===== src/rtl/cdb_arbiter_if.sv =====
// cdb_arbiter_if: producer-side and broadcast-side signals of the common data bus.
//   alu_*  : ALU result offer (valid/rob_id/data) and FIFO ready back to producer
//   ls_*   : load/store result offer and FIFO ready back to producer
//   cdb_*  : registered broadcast (valid, rob_id, data, src: 0=ALU 1=LS)
// slave  = the arbiter, master = producers/consumers (or a testbench).
interface cdb_arbiter_if #(
  parameter int ROB_ID_WIDTH = 4,
  parameter int DATA_WIDTH   = 32
);
  logic                    alu_valid;
  logic [ROB_ID_WIDTH-1:0] alu_rob_id;
  logic [DATA_WIDTH-1:0]   alu_data;
  logic                    alu_ready;
  logic                    ls_valid;
  logic [ROB_ID_WIDTH-1:0] ls_rob_id;
  logic [DATA_WIDTH-1:0]   ls_data;
  logic                    ls_ready;
  logic                    cdb_valid;
  logic [ROB_ID_WIDTH-1:0] cdb_rob_id;
  logic [DATA_WIDTH-1:0]   cdb_data;
  logic                    cdb_src;

  modport slave (
    input  alu_valid, alu_rob_id, alu_data, ls_valid, ls_rob_id, ls_data,
    output alu_ready, ls_ready, cdb_valid, cdb_rob_id, cdb_data, cdb_src
  );

  modport master (
    output alu_valid, alu_rob_id, alu_data, ls_valid, ls_rob_id, ls_data,
    input  alu_ready, ls_ready, cdb_valid, cdb_rob_id, cdb_data, cdb_src
  );
endinterface


===== src/rtl/cdb_arbiter.sv =====
// cdb_arbiter: two per-source result FIFOs (ALU, LS) feeding one registered
// common data bus through a round-robin arbiter.
//   clk      : clock, all state on rising edge
//   rst      : synchronous active-high reset
//   rdy      : global ready; low freezes every register
//   rollback : flush both FIFOs, kill the broadcast, drop this cycle's offers
//   bus      : cdb_arbiter_if.slave (producer offers/readies, cdb_* broadcast)

// Per-source circular FIFO. push/pop arrive already qualified by the parent.
module cdb_src_fifo #(
  parameter int EW    = 36,
  parameter int DEPTH = 2
) (
  input  logic          clk,
  input  logic          rst,
  input  logic          flush,
  input  logic          push,
  input  logic [EW-1:0] push_entry,
  input  logic          pop,
  output logic          ready,
  output logic          nempty,
  output logic [EW-1:0] head_entry
);
  localparam int PW = $clog2(DEPTH);
  localparam int CW = PW + 1;

  logic [DEPTH-1:0][EW-1:0] mem;
  logic [PW-1:0]            head, tail;
  logic [CW-1:0]            count;

  // Ready looks only at the current count: a full FIFO refuses a push even
  // in a cycle where it is being popped.
  assign ready      = !rst && (count < CW'(DEPTH));
  assign nempty     = (count != '0);
  assign head_entry = mem[head];

  always_ff @(posedge clk) begin
    if (rst) begin
      head  <= '0;
      tail  <= '0;
      count <= '0;
    end else if (flush) begin
      head  <= '0;
      tail  <= '0;
      count <= '0;
    end else begin
      if (push) tail <= tail + 1'b1;   // DEPTH is a power of two: natural wrap
      if (pop)  head <= head + 1'b1;
      count <= count + CW'(push) - CW'(pop);
    end
  end

  always_ff @(posedge clk) begin
    if (push) mem[tail] <= push_entry;
  end
endmodule

module cdb_arbiter #(
  parameter int ROB_ID_WIDTH = 4,
  parameter int DATA_WIDTH   = 32,
  parameter int FIFO_DEPTH   = 2
) (
  input  logic          clk,
  input  logic          rst,
  input  logic          rdy,
  input  logic          rollback,
  cdb_arbiter_if.slave  bus
);
  localparam int   EW      = ROB_ID_WIDTH + DATA_WIDTH;
  localparam int   NSRC    = 2;
  localparam logic SRC_ALU = 1'b0;
  localparam logic SRC_LS  = 1'b1;

  logic [NSRC-1:0]         offer, ready, nempty, push, pop;
  logic [NSRC-1:0][EW-1:0] push_entry, head_entry;
  logic                    last_grant, pick, both, any;

  logic                    cdb_valid_q, cdb_src_q;
  logic [ROB_ID_WIDTH-1:0] cdb_rob_id_q;
  logic [DATA_WIDTH-1:0]   cdb_data_q;

  assign offer         = {bus.ls_valid, bus.alu_valid};
  assign push_entry[0] = {bus.alu_rob_id, bus.alu_data};
  assign push_entry[1] = {bus.ls_rob_id, bus.ls_data};
  assign bus.alu_ready = ready[0];
  assign bus.ls_ready  = ready[1];

  // Offers during a stall or a rollback cycle are simply not taken.
  assign push = offer & ready & {NSRC{rdy && !rollback}};

  genvar g;
  generate
    for (g = 0; g < NSRC; g++) begin : g_src
      cdb_src_fifo #(.EW(EW), .DEPTH(FIFO_DEPTH)) u_fifo (
        .clk       (clk),
        .rst       (rst),
        .flush     (rdy && rollback),
        .push      (push[g]),
        .push_entry(push_entry[g]),
        .pop       (pop[g]),
        .ready     (ready[g]),
        .nempty    (nempty[g]),
        .head_entry(head_entry[g])
      );
    end
  endgenerate

  // Round robin: on a tie the source that did not win the last tie goes.
  always_comb begin
    both = &nempty;
    any  = |nempty;
    pick = both ? ~last_grant : nempty[1];
    pop  = '0;
    if (rdy && !rollback && any) pop[pick] = 1'b1;
  end

  always_ff @(posedge clk) begin
    if (rst) begin
      cdb_valid_q  <= 1'b0;
      cdb_rob_id_q <= '0;
      cdb_data_q   <= '0;
      cdb_src_q    <= SRC_ALU;
      last_grant   <= SRC_LS;
    end else if (rdy) begin
      if (rollback) begin
        cdb_valid_q <= 1'b0;
        last_grant  <= SRC_LS;
      end else if (any) begin
        cdb_valid_q                <= 1'b1;
        {cdb_rob_id_q, cdb_data_q} <= head_entry[pick];
        cdb_src_q                  <= pick;
        if (both) last_grant <= pick;
      end else begin
        cdb_valid_q <= 1'b0;   // tag/data/src keep their last value
      end
    end
  end

  assign bus.cdb_valid  = cdb_valid_q;
  assign bus.cdb_rob_id = cdb_rob_id_q;
  assign bus.cdb_data   = cdb_data_q;
  assign bus.cdb_src    = cdb_src_q;
endmodule


===== src/flat_wrapper.sv =====
// flat-port wrapper written by rule: the top's interface ports become plain ports
module cdb_arbiter_flat 
#(
  parameter int ROB_ID_WIDTH = 4,
  parameter int DATA_WIDTH   = 32,
  parameter int FIFO_DEPTH   = 2
)
  (clk, rst, rdy, rollback, bus_alu_valid, bus_alu_rob_id, bus_alu_data, bus_ls_valid, bus_ls_rob_id, bus_ls_data, bus_alu_ready, bus_ls_ready, bus_cdb_valid, bus_cdb_rob_id, bus_cdb_data, bus_cdb_src);
  cdb_arbiter_if #(.ROB_ID_WIDTH(ROB_ID_WIDTH), .DATA_WIDTH(DATA_WIDTH)) bus_i ();
  input  logic clk;
  input  logic rst;
  input  logic rdy;
  input  logic rollback;
  input wire logic [$bits(bus_i.alu_valid)-1:0] bus_alu_valid;
  input wire logic [$bits(bus_i.alu_rob_id)-1:0] bus_alu_rob_id;
  input wire logic [$bits(bus_i.alu_data)-1:0] bus_alu_data;
  input wire logic [$bits(bus_i.ls_valid)-1:0] bus_ls_valid;
  input wire logic [$bits(bus_i.ls_rob_id)-1:0] bus_ls_rob_id;
  input wire logic [$bits(bus_i.ls_data)-1:0] bus_ls_data;
  output wire logic [$bits(bus_i.alu_ready)-1:0] bus_alu_ready;
  output wire logic [$bits(bus_i.ls_ready)-1:0] bus_ls_ready;
  output wire logic [$bits(bus_i.cdb_valid)-1:0] bus_cdb_valid;
  output wire logic [$bits(bus_i.cdb_rob_id)-1:0] bus_cdb_rob_id;
  output wire logic [$bits(bus_i.cdb_data)-1:0] bus_cdb_data;
  output wire logic [$bits(bus_i.cdb_src)-1:0] bus_cdb_src;
  assign bus_i.alu_valid = bus_alu_valid;
  assign bus_i.alu_rob_id = bus_alu_rob_id;
  assign bus_i.alu_data = bus_alu_data;
  assign bus_i.ls_valid = bus_ls_valid;
  assign bus_i.ls_rob_id = bus_ls_rob_id;
  assign bus_i.ls_data = bus_ls_data;
  assign bus_alu_ready = bus_i.alu_ready;
  assign bus_ls_ready = bus_i.ls_ready;
  assign bus_cdb_valid = bus_i.cdb_valid;
  assign bus_cdb_rob_id = bus_i.cdb_rob_id;
  assign bus_cdb_data = bus_i.cdb_data;
  assign bus_cdb_src = bus_i.cdb_src;
  cdb_arbiter #(.ROB_ID_WIDTH(ROB_ID_WIDTH), .DATA_WIDTH(DATA_WIDTH), .FIFO_DEPTH(FIFO_DEPTH)) u_core (.clk(clk), .rst(rst), .rdy(rdy), .rollback(rollback), .bus(bus_i));
endmodule

===== config.mk =====
export PLATFORM = asap7
export DESIGN_NAME = cdb_arbiter_flat
export DESIGN_NICKNAME = d
export VERILOG_FILES = /design/src/rtl/cdb_arbiter_if.sv /design/src/rtl/cdb_arbiter.sv /design/src/flat_wrapper.sv
export SDC_FILE = /design/constraint.sdc
export NUM_CORES = 1
export LEC_CHECK = 0
export BUFFER_PORTS_ARGS = -buffer_cell BUFx2_ASAP7_75t_R
export CORE_MARGIN = 1.5
export CORE_UTILIZATION = 46
export CORNER = TC
export CTS_CLUSTER_SIZE = 14
export DETAILED_ROUTE_END_ITERATION = 10
export HOLD_SLACK_MARGIN = 12.0
export PLACE_DENSITY = 0.76
export SLEW_MARGIN = 30
export SYNTH_ARGS = -nofsm -noshare
export SYNTH_HDL_FRONTEND = slang
export SYNTH_SLANG_ARGS = --single-unit

===== constraint.sdc =====
# times in ps, capacitances in fF
create_clock -name clk -period 360 [get_ports clk]
set_input_delay 72 -clock clk [delete_from_list [all_inputs] [get_ports clk]]
set_output_delay 72 -clock clk [all_outputs]
set_load 5 [all_outputs]

Word level (Yosys, flattened, before mapping)
Cells that the tools add are included.
{"block": "classes", "addsub": 8, "magnitude_cmp": 10, "reduce_logical": 19, "n_mux": 21, "n_bitwise": 4}
{"cell": "36-bit 2-to-1 mux", "n": 8}
{"cell": "72-bit bitwise mux", "n": 2}
{"cell": "36-bit demux with 1-bit select", "n": 2}
{"cell": "1-bit by 2-bit less-than comparator with 1-bit output, second input constant", "n": 5}
{"cell": "1-bit logical AND", "n": 8}
{"cell": "2-bit nonzero test", "n": 4}
{"cell": "1-bit 2-to-1 mux", "n": 7}
{"cell": "3-bit AND reduction", "n": 2}
{"cell": "1-bit adder, second input constant", "n": 4}
{"cell": "2-bit by 1-bit adder with 2-bit output", "n": 2}
{"cell": "2-bit bitwise AND", "n": 2}
{"cell": "2-bit less-than comparator, second input constant", "n": 2}
{"cell": "2-bit OR reduction", "n": 2}
{"cell": "2-bit by 1-bit subtractor with 2-bit output", "n": 2}
{"cell": "1-bit >= comparator, second input constant", "n": 3}
{"cell": "1-bit logical NOT", "n": 2}
{"cell": "2-bit 2-to-1 mux", "n": 1}
{"cell": "1-bit inverter", "n": 2}
{"cell": "2-bit AND reduction", "n": 1}
{"cell": "1-bit demux with 1-bit select", "n": 1}
{"block": "totals", "input_bits": 78, "regBits": 191}

Logic depth before layout (Yosys ltp)
Gate-level depths: netlist of run 1.
{"block": "logic_depth", "depth_word": 9, "mapped_depth": 8, "mapped_depth_nobuf": 5}

Hierarchy
Synthesis of run 1 repeated with hierarchy kept, for this count alone.
{"block": "unflattened", "hier_cells": 1010, "hier_area_um2": 127.940}
{"module": "cdb_src_fifo", "seq_area_each_um2": 22.162, "area_per_inst_um2": 48.158, "cells_per_inst": 370, "instances": 2}
{"module": "cdb_arbiter", "seq_area_each_um2": 11.372, "area_per_inst_um2": 31.624, "cells_per_inst": 270, "instances": 1}

Worst setup path before layout of run 1
No wires, ideal clock.
{"block": "synth_path", "path_kind": "input -> register", "from": "input port rdy", "to": "register u_core.g_src[1].u_fifo.mem[56] (netlist name)", "arrival_time_ps": 267.3, "required_ps": 342.5, "setup_ps": 17.5, "n_path_buf": 3, "path_slack_ps": 75.2, "path_stages": 8, "cell_sequence": "BUFx4f -> INVx1 -> OR5x1 -> OR2x2 -> BUFx12f -> BUFx12f -> NAND2x1 -> OA21x2"}
{"block": "synth_between", "elab_chain_cells": 2}
{"element": "start, declared", "line": "flat_wrapper.sv:12", "source": "input logic rdy;"}
{"element": "1-bit logical AND", "line": "cdb_arbiter.sv:89", "source": "assign push = offer & ready & {NSRC{rdy && !rollback}};"}
{"element": "2-bit bitwise AND", "line": "cdb_arbiter.sv:89"}
{"element": "end signal, assigned by index", "line": "cdb_arbiter.sv:54", "source": "if (push) mem[tail] <= push_entry;"}
{"element": "end, declared", "line": "cdb_arbiter.sv:27", "source": "logic [DEPTH-1:0][EW-1:0] mem;"}
Every way passes these cells.
A chain may end at the register's enable or synchronous reset.

Worst setup path after layout of run 1
{"block": "layout_path", "from": "register u_core.g_src[1].u_fifo.count[1]", "to": "register u_core.g_src[1].u_fifo.mem[34] (netlist name)"}
{"block": "layout_between", "elab_chain_cells": 4}
{"element": "start, declared", "line": "cdb_arbiter.sv:29", "source": "logic [CW-1:0] count;"}
{"element": "start signal, assigned", "line": "cdb_arbiter.sv:49", "source": "count <= count + CW'(push) - CW'(pop);"}
{"element": "2-bit less-than comparator", "line": "cdb_arbiter.sv:33", "source": "assign ready = !rst && (count < CW'(DEPTH));"}
{"element": "1-bit logical AND", "line": "cdb_arbiter.sv:33"}
{"element": "2-bit bitwise AND (2 in a row)", "line": "cdb_arbiter.sv:89"}
Every way passes these cells.

==> key figures, run 1 <==
Outcome
  • Status: finished clean

Final layout
  • Diodes inserted: 0
  • Layout area overhead: 16.2%
  • Most frequent cells in the layout: DFFHQNx1, BUFx2, AO21x1
  • Final nets: approximately 1100
  • Share of post-route cells with drive strength above 1: a little over two fifths
  • # fillers: 1248
  • Cell Count, Final, Fillers Out: around 1200
  • Most common cell after layout, fill and taps aside: DFFHQNx1

Clocking
  • H-Tree Depth: 4
  • CTS root buffer: BUFx4
  • Worst-path clk slew: around 17 ps
  • Post-CTS sizing: 0
  • CTS tree: done
  • CTS buffer count: 17
  • Clock buffer depth: 2
  • Postcts setup bufs: 0
  • Hold buffers post-CTS: 72
  • Clk sinks: around 190
  • Later-pin clock latency in the skew report: roughly 86 ps

GRT
  • GRT Resource Usage Total: 7.55%
  • Pin count of the biggest net entering global routing: 73
  • Vias in the first global route: 7165
  • First-pass GRT wire length: ~3600 µm
  • Grt ovf: 0

Pwr
  • Int Power: 1.26 mW
  • Switching share of power: between 20% and 30%
  • Sequential share of power: approximately half
  • NetSw: ~0.40 mW
  • Pwr Density: between 10000 and 15000 nW/µm²
  • Pleak: between 100 and 150 nW
  • VDD IR-drop max: 3.81 mV
  • Combinational share of power: 19.0%
  • Clock power frac: 31.5%

Synthesis
  • Yosys top cell area share: 47.5%
  • Post-synthesis cell type count: 28
  • Synth area leaders: DFFHQNx1, AO21x1, NOR2x1, OA21x2, AND2x2
  • Mean Syn Cell Area: between 0.1 and 0.15 µm²
  • Syn Inst Count: 861
  • Sequential area share after synthesis: between 40% and 50%
  • Number of synthesized register bits: 191
  • Syn nets: roughly 940
  • Synth area leader: DFFHQNx1
  • Mapped cell area: 117 µm²
  • Synth warnings: 1

STA
  • Highest clock rate: 3430 MHz
  • Worst-Margin Slew: a little over 200 ps
  • Slew Viols, Final: 0
  • Hold Vio Cnt, Final: 0
  • Tmin final: between 200 and 300 ps
  • RSZ-0062 raised after global routing: no
  • Slew HR: a little under two fifths
  • Fin crit share: between 80% and 90%
  • Final setup fails: 0
  • Setup TNS: 0 ps
  • Clock Skew: 6.27 ps

Routing
  • Antenna viol nets, final: 0
  • DRC Markers: 0
  • WL final: around 2300 µm
  • M3 wire len: slightly below 1000 µm
  • DR vias/cell: about 6.8
  • Routed length on M4: 170 µm
  • 1st-pass router iterations: 4
  • M2 Routed Length: about 1000 µm
  • DR vias: roughly 7800
  • Wire length per cell: just under 2 µm
  • Initial DRC count: approximately 220
  • Highest routed layer: M5

Worst setup path
  • Critical path data arrival time: 369 ps
  • Critical path class: reg -> reg
  • Worst EP required: between 400 and 500 ps
  • CP Capture Type: flip-flop
  • CP max FO: 72
  • Worst Setup Start Kind: flip-flop

Flow run
  • Max-cap violations: 0

Floorplan
  • DIE WIDTH: approximately 19 µm
  • I/O pin cnt: ~120
  • Die ar.: roughly 360 µm²
  • Row count: 58
  • Starting Density: 47.0%
  • Die height: between 15 and 20 µm
  • Core Footprint: 249 µm²

Placement
  • Port bufs: 117
  • DP HPWL: approximately 1600 µm
  • Routability cong.: 0.547
  • Post-Place Cells: 1050

Min path
  • Hold Path Class: in -> reg
sequential cells by signal, summed over array words and instances, names as in the netlist:
name                       count
u_core.last_grant              1
u_core.bus.cdb_src             1
u_core.g_src.u_fifo.mem      144
u_core.g_src.u_fifo.count      4
u_core.g_src.u_fifo.tail       2
u_core.bus.cdb_rob_id          4
u_core.bus.cdb_data           32
u_core.g_src.u_fifo.head       2
u_core.bus.cdb_valid           1
metrics by stage:
step	hold slack [ps]	instance area [µm²]	total power [mW]	setup slack [ps]	utilization, %
finish	15.3	136	1.66	68.0	54.6
CTS	13.8	136	1.67	69.3	54.6
global route	13.4	136	1.70	63.9	54.6
detailed placement	63.9	125	1.14	35.6	50.2
global placement	64.3	125	1.14	41.6	50.2
floorplan	62.9	117	1.10	75.2	-
cell usage after synthesis, drive strengths merged:
master,number
DFFHQN,191
AO21,156
NOR2,111
AND2,79
NAND2,70
OA21,68
BUF,61
INV,57
OA222,26
OA211,12
OAI22,10
AND3,4
XNOR2,4
OR3,3
AND5,2
AOI21,2
XOR2,2
AND4,1
OR2,1
OR5,1
per-layer routing:
layer / global-route usage [%] / vias up
M1: - / 3194
M6: 0 / 0
M4: 2.15 / 91
M2: 19.7 / 4174
M5: 2.46 / 0
M3: 12.9 / 371
M7: 0 / -
cell families (layout without fill, tap and decap cells):
logic type | count (synthesis) | after routing | share of synthesized area, %
flip-flops | 191 | 191 | 47.5
AO/OA/AOI/OAI | 274 | 274 | 24.1
AND/OR/NAND/NOR | 272 | 272 | 20.6
buffers and inverters | 118 | 293 | 7.02
XOR/XNOR | 6 | 6 | 0.820
final timing paths:
kind / start / end / slack [ps] / cells past startpoint
min: rst / u_core.g_src[1].u_fifo.count[1] / 15 / 3
max reg2reg: u_core.g_src[1].u_fifo.count[1] / u_core.g_src[1].u_fifo.mem[34] / 68 / 5
max: u_core.g_src[1].u_fifo.count[1] / u_core.g_src[1].u_fifo.mem[34] / 68 / 5
min reg2reg: u_core.g_src[0].u_fifo.mem[10] / u_core.g_src[0].u_fifo.mem[10] / 64 / 2
critical path, cell delays in order (launching register included):
cell and delay [ps]:
DFFHQNx1 65, AND2x2 26, AND5x1 44, BUFx10 33, NOR2x1 29, AO21x1 28
power by group through the flow:
stage / Combinational [mW] / Sequential [mW] / Clock, mW
after detailed placement: 0.300 / 0.843 / 0
after global routing: 0.330 / 0.826 / 0.545
final: 0.316 / 0.821 / 0.523
after floorplan: 0.259 / 0.837 / 0
after global placement: 0.297 / 0.843 / 0
after CTS: 0.316 / 0.822 / 0.528
cell type report:
type,instances,area [µm²],share of cell area [%]
clock inverters,5,0.642,0.471
flip-flops and latches,191,55.7,40.9
multi-input cells,552,53.4,39.2
inverters,57,2.51,1.84
clock buffers,25,5.07,3.72
well taps,116,3.38,2.48
repair buffers,206,15.6,11.5
No activity file was read; power rests on OpenSTA's default activity.
==> run 2: changes to the inputs <==
==> constraint.sdc (replaced) <==
# times in ps, capacitances in fF
create_clock -name clk -period 280 [get_ports clk]
set_input_delay 56 -clock clk [delete_from_list [all_inputs] [get_ports clk]]
set_output_delay 56 -clock clk [all_outputs]
set_load 5 [all_outputs]
==> key figures, run 2 (synthesized netlist as in run 1, its figures left out) <==
Outcome
  • Status: finished clean

Clocking
  • Clk sinks: 191 (unchanged)
  • Clock buffer depth: 2 (unchanged)
  • Postcts setup bufs: 0 (unchanged)
  • CTS tree: done
  • Worst-path clk slew: 17 ps (about the same)
  • H-Tree Depth: 4 (unchanged)
  • Later-pin clock latency in the skew report: 86 ps (about the same)
  • CTS buffer count: 17 (unchanged)
  • CTS root buffer: BUFx4

Worst setup path
  • Beginning of the worst register-to-register path: u_core.g_src[0].u_fifo.count[1]
  • Critical path class: reg -> out
  • CP max FO: 5 (-93%)
  • CP Capture Type: output pin
  • Worst R2R Setup Slack: 19 ps (-49 ps)
  • Reg2reg end: u_core.bus.cdb_data[11]
  • Worst Setup Start Kind: flip-flop
  • R2R depth: 6 (+1)
  • Critical path data arrival time: 214 ps (-155 ps)
  • Critical Path Start: u_core.g_src[0].u_fifo.count[1]
  • Worst EP required: 224 ps (-213 ps)

Floorplan
  • DIE WIDTH: 19.0 µm (unchanged)
  • Die height: 19.0 µm (unchanged)
  • Die ar.: 360 µm² (unchanged)
  • Core Footprint: 249 µm² (unchanged)
  • Row count: 58 (unchanged)
  • Starting Density: 47.0% (unchanged)
  • I/O pin cnt: 118 (unchanged)

Min path
  • Hold Path Class: in -> reg
  • WHS Endpoint: u_core.g_src[0].u_fifo.mem[34]
  • Hold path depth: 3 (unchanged)
  • Hold Startpoint: bus_alu_rob_id[2]

Pwr
  • VDD IR-drop max: 5.30 mV (+39%)
  • Pleak: 135 nW (+7.9%)
  • Pwr Density: 14500 nW/µm² (+19%)

STA
  • Clock Skew: 6.09 ps (-0.171 ps)
  • Final setup fails: 0 (unchanged)
  • Worst-Margin Slew: 115 ps (-87.4 ps)
  • Slew HR: 64.1% (+27 points)
  • Setup TNS: 0 ps (unchanged)
  • Tmin final: around 270 ps
  • Fin crit share: a little over nine tenths
  • Hold Vio Cnt, Final: 0 (unchanged)
  • RSZ-0062 raised after global routing: no
  • Highest clock rate: 3700 MHz
  • Slew Viols, Final: 0 (unchanged)

Final layout
  • Diodes inserted: 0 (unchanged)
  • Most common cell after layout, fill and taps aside: BUFx2
  • Most frequent cells in the layout: BUFx2, DFFHQNx1, AO21x1
  • Max reg flops: 144 (unchanged)
  • Biggest register: u_core.g_src.u_fifo.mem
  • Final core utilization: 57.9% (+3.2 points)
  • Layout area overhead: 23.1%
  • Share of post-route cells with drive strength above 1: 47.0% (+5.4 points)
  • Final nets: 1207 (+9.4%)

Flow run
  • Max-cap violations: 0 (unchanged)

GRT
  • Vias in the first global route: 7499 (+4.7%)
  • First-pass GRT wire length: 3660 µm (+2.4%)
  • Grt ovf: 0 (unchanged)
  • Pin count of the biggest net entering global routing: 38 (-48%)
  • GRT Resource Usage Total: 7.65% (+0.099 points)

Routing
  • DRC Markers: 0 (unchanged)
  • Wire length per cell: 1.86 µm (-5.7%)
  • Routed length on M4: 178 µm (+4.7%)
  • DR vias/cell: 6.60 (-2.9%)
  • M3 wire len: 1030 µm (+4.8%)
  • WL final: 2340 µm (+2.9%)
  • 1st-pass router iterations: 4 (unchanged)
  • Antenna viol nets, final: 0 (unchanged)
  • M2 Routed Length: 1050 µm (+1.8%)
  • DR vias: 8293 (+5.9%)
  • Initial DRC count: 199 (-8.7%)

Placement
  • Routability cong.: 0.554 (+1.2%)
  • Port bufs: 117 (unchanged)
  • DP HPWL: 1650 µm (+2.6%)
[run 2: cell types whose count changed in the layout (fill, tap and decap cells not counted)]
cell and change:
BUFx24 -1, BUFx10 -2, INVx5 +2, BUFx6f +11, INVx3 +3, BUFx3 +5
CKINVDCx5p33 +1, BUFx4f -3, BUFx2 +89
[run 2: worst max-delay path by stage]
stage | end | slack, ps | depth (start not counted)
final | bus_alu_ready | 10 | 2
after global routing | bus_alu_ready | 0.6 | 2
after CTS | bus_alu_ready | 7 | 2
after detailed placement | u_core.g_src[0].u_fifo.mem[49] | 15 | 6
after global placement | u_core.g_src[0].u_fifo.mem[51] | 18 | 6
after floorplan | u_core.g_src[1].u_fifo.mem[56] | 11 | 8
[run 2: where the power goes]
part	switching [mW]	internal, mW
sequential	0.0721	0.983
combinational	0.158	0.273
clock	0.302	0.312
total	0.532	1.57
[run 2: area by class of cell]
| class | instances | area (µm²) |
|---|---|---|
| flip-flops and latches | 191 | 55.7 |
| clock inverters | 11 | 1.39 |
| clock buffers | 20 | 3.95 |
| fillers | 1270 | 105 |
| inverters | 57 | 2.51 |
| well taps | 116 | 3.38 |
| multi-input cells | 552 | 53.4 |
| repair buffers | 310 | 24.1 |
[run 2: through the flow]
step / setup WS, ps / cells / hold WS, ps / cell area [µm²] / total power, mW
global route: 0.592 / 1257 / 12.1 / 144 / 2.15
global placement: 17.8 / 1066 / 64.1 / 127 / 1.47
CTS: 6.51 / 1240 / 12.1 / 143 / 2.10
floorplan: 11.2 / 861 / 62.9 / 117 / 1.41
finish: 9.90 / 1257 / 15.6 / 144 / 2.10
detailed placement: 15.0 / 1066 / 64.0 / 127 / 1.47
[run 2: timing repair]
item                                   4_1_cts  5_1_grt
endpoints found under the hold margin      145       20
hold buffers                               143       17
gates resized for setup                      0        0
[run 2: critical path, cell delays in order (launching register included)]
cell,delay (ps)
DFFHQNx1,70
AND2x2,33
BUFx2,27
[run 2: per-layer routing]
| layer | GRT usage [%] | vias up | part of all wire [%] |
|---|---|---|---|
| M7 | 0 | - | 0 |
| M6 | 0 | 0 | 0 |
| M5 | 2.23 | 0 | 3.6 |
| M4 | 2.05 | 93 | 7.6 |
| M3 | 13.6 | 419 | 44 |
| M2 | 19.7 | 4378 | 45 |
| M1 | - | 3403 | - |
==> run 3: changes to the inputs <==
--- a/config.mk
+++ b/config.mk
@@ -6,13 +6,12 @@
 export NUM_CORES = 1
 export LEC_CHECK = 0
 export BUFFER_PORTS_ARGS = -buffer_cell BUFx2_ASAP7_75t_R
-export CORE_MARGIN = 1.5
-export CORE_UTILIZATION = 46
+export CORE_UTILIZATION = 40
 export CORNER = TC
 export CTS_CLUSTER_SIZE = 14
 export DETAILED_ROUTE_END_ITERATION = 10
 export HOLD_SLACK_MARGIN = 12.0
-export PLACE_DENSITY = 0.76
+export PLACE_DENSITY = 0.69
 export SLEW_MARGIN = 30
 export SYNTH_ARGS = -nofsm -noshare
 export SYNTH_HDL_FRONTEND = slang
==> key figures, run 3 (synthesized netlist as in run 1, its figures left out) <==
Final layout
  • Most frequent cells in the layout: BUFx2, DFFHQNx1, AO21x1
  • Final core utilization: 50.1% (-7.8 points)
  • # fillers: 1487 (+17%)
  • Diodes inserted: 0 (unchanged)
  • Share of post-route cells with drive strength above 1: 46.7% (-0.28 points)
  • Cell Count, Final, Fillers Out: 1261 (+0.32%)
  • Most common cell after layout, fill and taps aside: BUFx2
  • Biggest register: u_core.g_src.u_fifo.mem
  • Layout area overhead: 23.9%
  • Final nets: 1201 (-0.50%)
  • Max reg flops: 144 (unchanged)

STA
  • RSZ-0062 raised after global routing: no
  • Final setup fails: 0 (unchanged)
  • Slew HR: 63.4% (-0.67 points)
  • Highest clock rate: 3730 MHz (+0.62%)
  • Worst-Margin Slew: 117 ps (+2.14 ps)
  • Slew Viols, Final: 0 (unchanged)
  • Hold Vio Cnt, Final: 0 (unchanged)
  • Hold slack: 15.2 ps (-0.372 ps)
  • Tmin final: 268 ps (-1.68 ps)
  • Clock Skew: 11.2 ps (+5.11 ps)
  • Setup TNS: 0 ps (unchanged)
  • Fin crit share: 95.9% (-0.60 points)

Pwr
  • Pwr Density: 15100 nW/µm² (+3.9%)
  • Sequential share of power: 48.0% (-2.2 points)
  • Combinational share of power: 19.5% (-1.0 points)
  • VDD IR-drop max: 4.62 mV (-13%)
  • Pleak: 137 nW (+1.7%)
  • Clock power frac: 32.5% (+3.2 points)
  • Switching share of power: 25.0% (-0.32 points)
  • Total power: 2.20 mW (+4.6%)
  • Int Power: 1.65 mW (+5.1%)
  • NetSw: 0.550 mW (+3.3%)

Worst setup path
  • Critical path data arrival time: 339 ps (+125 ps)
  • CP Capture Type: flip-flop
  • Worst EP required: 351 ps (+127 ps)
  • Critical path class: reg -> reg
  • CP max FO: 28 (+23)
  • Max incr delay on CP: 64 ps (-6 ps)
  • CP max-delay cell: DFFHQNx1
  • Worst Setup Start Kind: flip-flop
  • Cell Chain, Critical Path: BUFx3 -> AO21x1 -> NAND2x1 -> OR3x1 -> BUFx6f -> OA222x2 -> NOR2x1

Placement
  • DP HPWL: 1690 µm (+2.3%)
  • Routability cong.: 0.540 (-2.5%)
  • Post-Place Cells: 1081 (+1.4%)
  • Port bufs: 117 (unchanged)

Floorplan
  • Starting Density: 40.4% (-6.6 points)
  • Core Footprint: 290 µm² (+16%)
  • Die ar.: 366 µm² (+1.7%)
  • Row count: 63 (+8.6%)
  • Die height: 19.1 µm (+0.82%)
  • I/O pin cnt: 118 (unchanged)
  • DIE WIDTH: 19.1 µm (+0.82%)

Clocking
  • Worst-path clk slew: 20 ps (+3 ps)
  • Later-pin clock latency in the skew report: 91 ps (+5 ps)
  • CTS tree: done
  • H-Tree Depth: 4 (unchanged)
  • Post-CTS sizing: 0 (unchanged)
  • CTS root buffer: BUFx4
  • CTS buffer count: 17 (unchanged)
  • Clk sinks: 191 (unchanged)
  • Clock buffer depth: 2 (unchanged)

Min path
  • Hold Path Class: in -> reg

GRT
  • Pin count of the biggest net entering global routing: 38 (unchanged)
  • Grt ovf: 0 (unchanged)
  • First-pass GRT wire length: 3750 µm (+2.5%)
  • Vias in the first global route: 7839 (+4.5%)
  • GRT Resource Usage Total: 8.00% (+0.35 points)

Routing
  • Wire length per cell: 1.88 µm (+0.75%)
  • Initial DRC count: 203 (+2.0%)
  • DR vias/cell: 6.60 (about the same)
  • DR vias: 8320 (+0.33%)
  • Antenna viol nets, final: 0 (unchanged)
  • WL final: 2370 µm (+1.1%)
  • DRC Markers: 0 (unchanged)
  • 1st-pass router iterations: 3 (-1)

Outcome
  • Status: finished clean

Flow run
  • Max-cap violations: 0 (unchanged)
-- run 3: power by group through the flow --
stage / sequential (mW) / combinational, mW / clock [mW]
detailed placement: 1.08 / 0.392 / 0
CTS: 1.06 / 0.429 / 0.720
finish: 1.05 / 0.429 / 0.714
floorplan: 1.08 / 0.332 / 0
global placement: 1.08 / 0.389 / 0
global route: 1.06 / 0.450 / 0.744
-- run 3: per-layer routing --
metal	GRT usage, %	vias up	wire length, µm
M1	-	3391	-
M4	2.04	98	145
M5	2.71	0	86
M3	14.5	353	1050
M6	0	0	0
M7	0	-	0
M2	20.0	4478	1090
-- run 3: path summary, 6_finish.rpt --
path                                   startpoint                               to  slack, ps  cells past startpoint
setup / recovery  u_core.g_src[0].u_fifo.count[1]          u_core.bus.cdb_data[12]         12                      7
hold / removal                           rollback  u_core.g_src[1].u_fifo.count[1]         15                      4
setup reg to reg  u_core.g_src[0].u_fifo.count[1]          u_core.bus.cdb_data[12]         12                      7
hold reg to reg     u_core.g_src[0].u_fifo.mem[0]    u_core.g_src[0].u_fifo.mem[0]         64                      2
-- run 3: layout make-up --
type / instances / area [µm²] / share of cell area, %
sequential: 191 / 55.7 / 38.3
multi-input combinational: 552 / 53.4 / 36.7
timing repair buffer: 304 / 23.8 / 16.3
clock buffer: 21 / 4.88 / 3.36
tap: 126 / 3.67 / 2.53
inverter: 57 / 2.51 / 1.73
clock inverter: 10 / 1.46 / 1.00
-- run 3: stage by stage --
| stage | setup slack (ps) | instance area (µm²) |
|---|---|---|
| detailed placement | 12.9 | 128 |
| finish | 11.6 | 145 |
| global placement | 14.5 | 128 |
| global route | 6.70 | 145 |
| CTS | 3.61 | 145 |
| floorplan | 11.2 | 117 |
-- run 3: critical path, delay by kind of cell, from the launching register on --
kind,cells,cell delay (ps)
simple gates,3,63
compound gates,2,65
flops,1,64
buf+inv,2,52
-- run 3: what timing repair did --
action | 4_1_cts | 5_1_grt
hold buffers | 146 | 0
endpoints found under the hold margin | 147 | 0
setup endpoints to repair | 0 | 1
setup buffers | 0 | 3
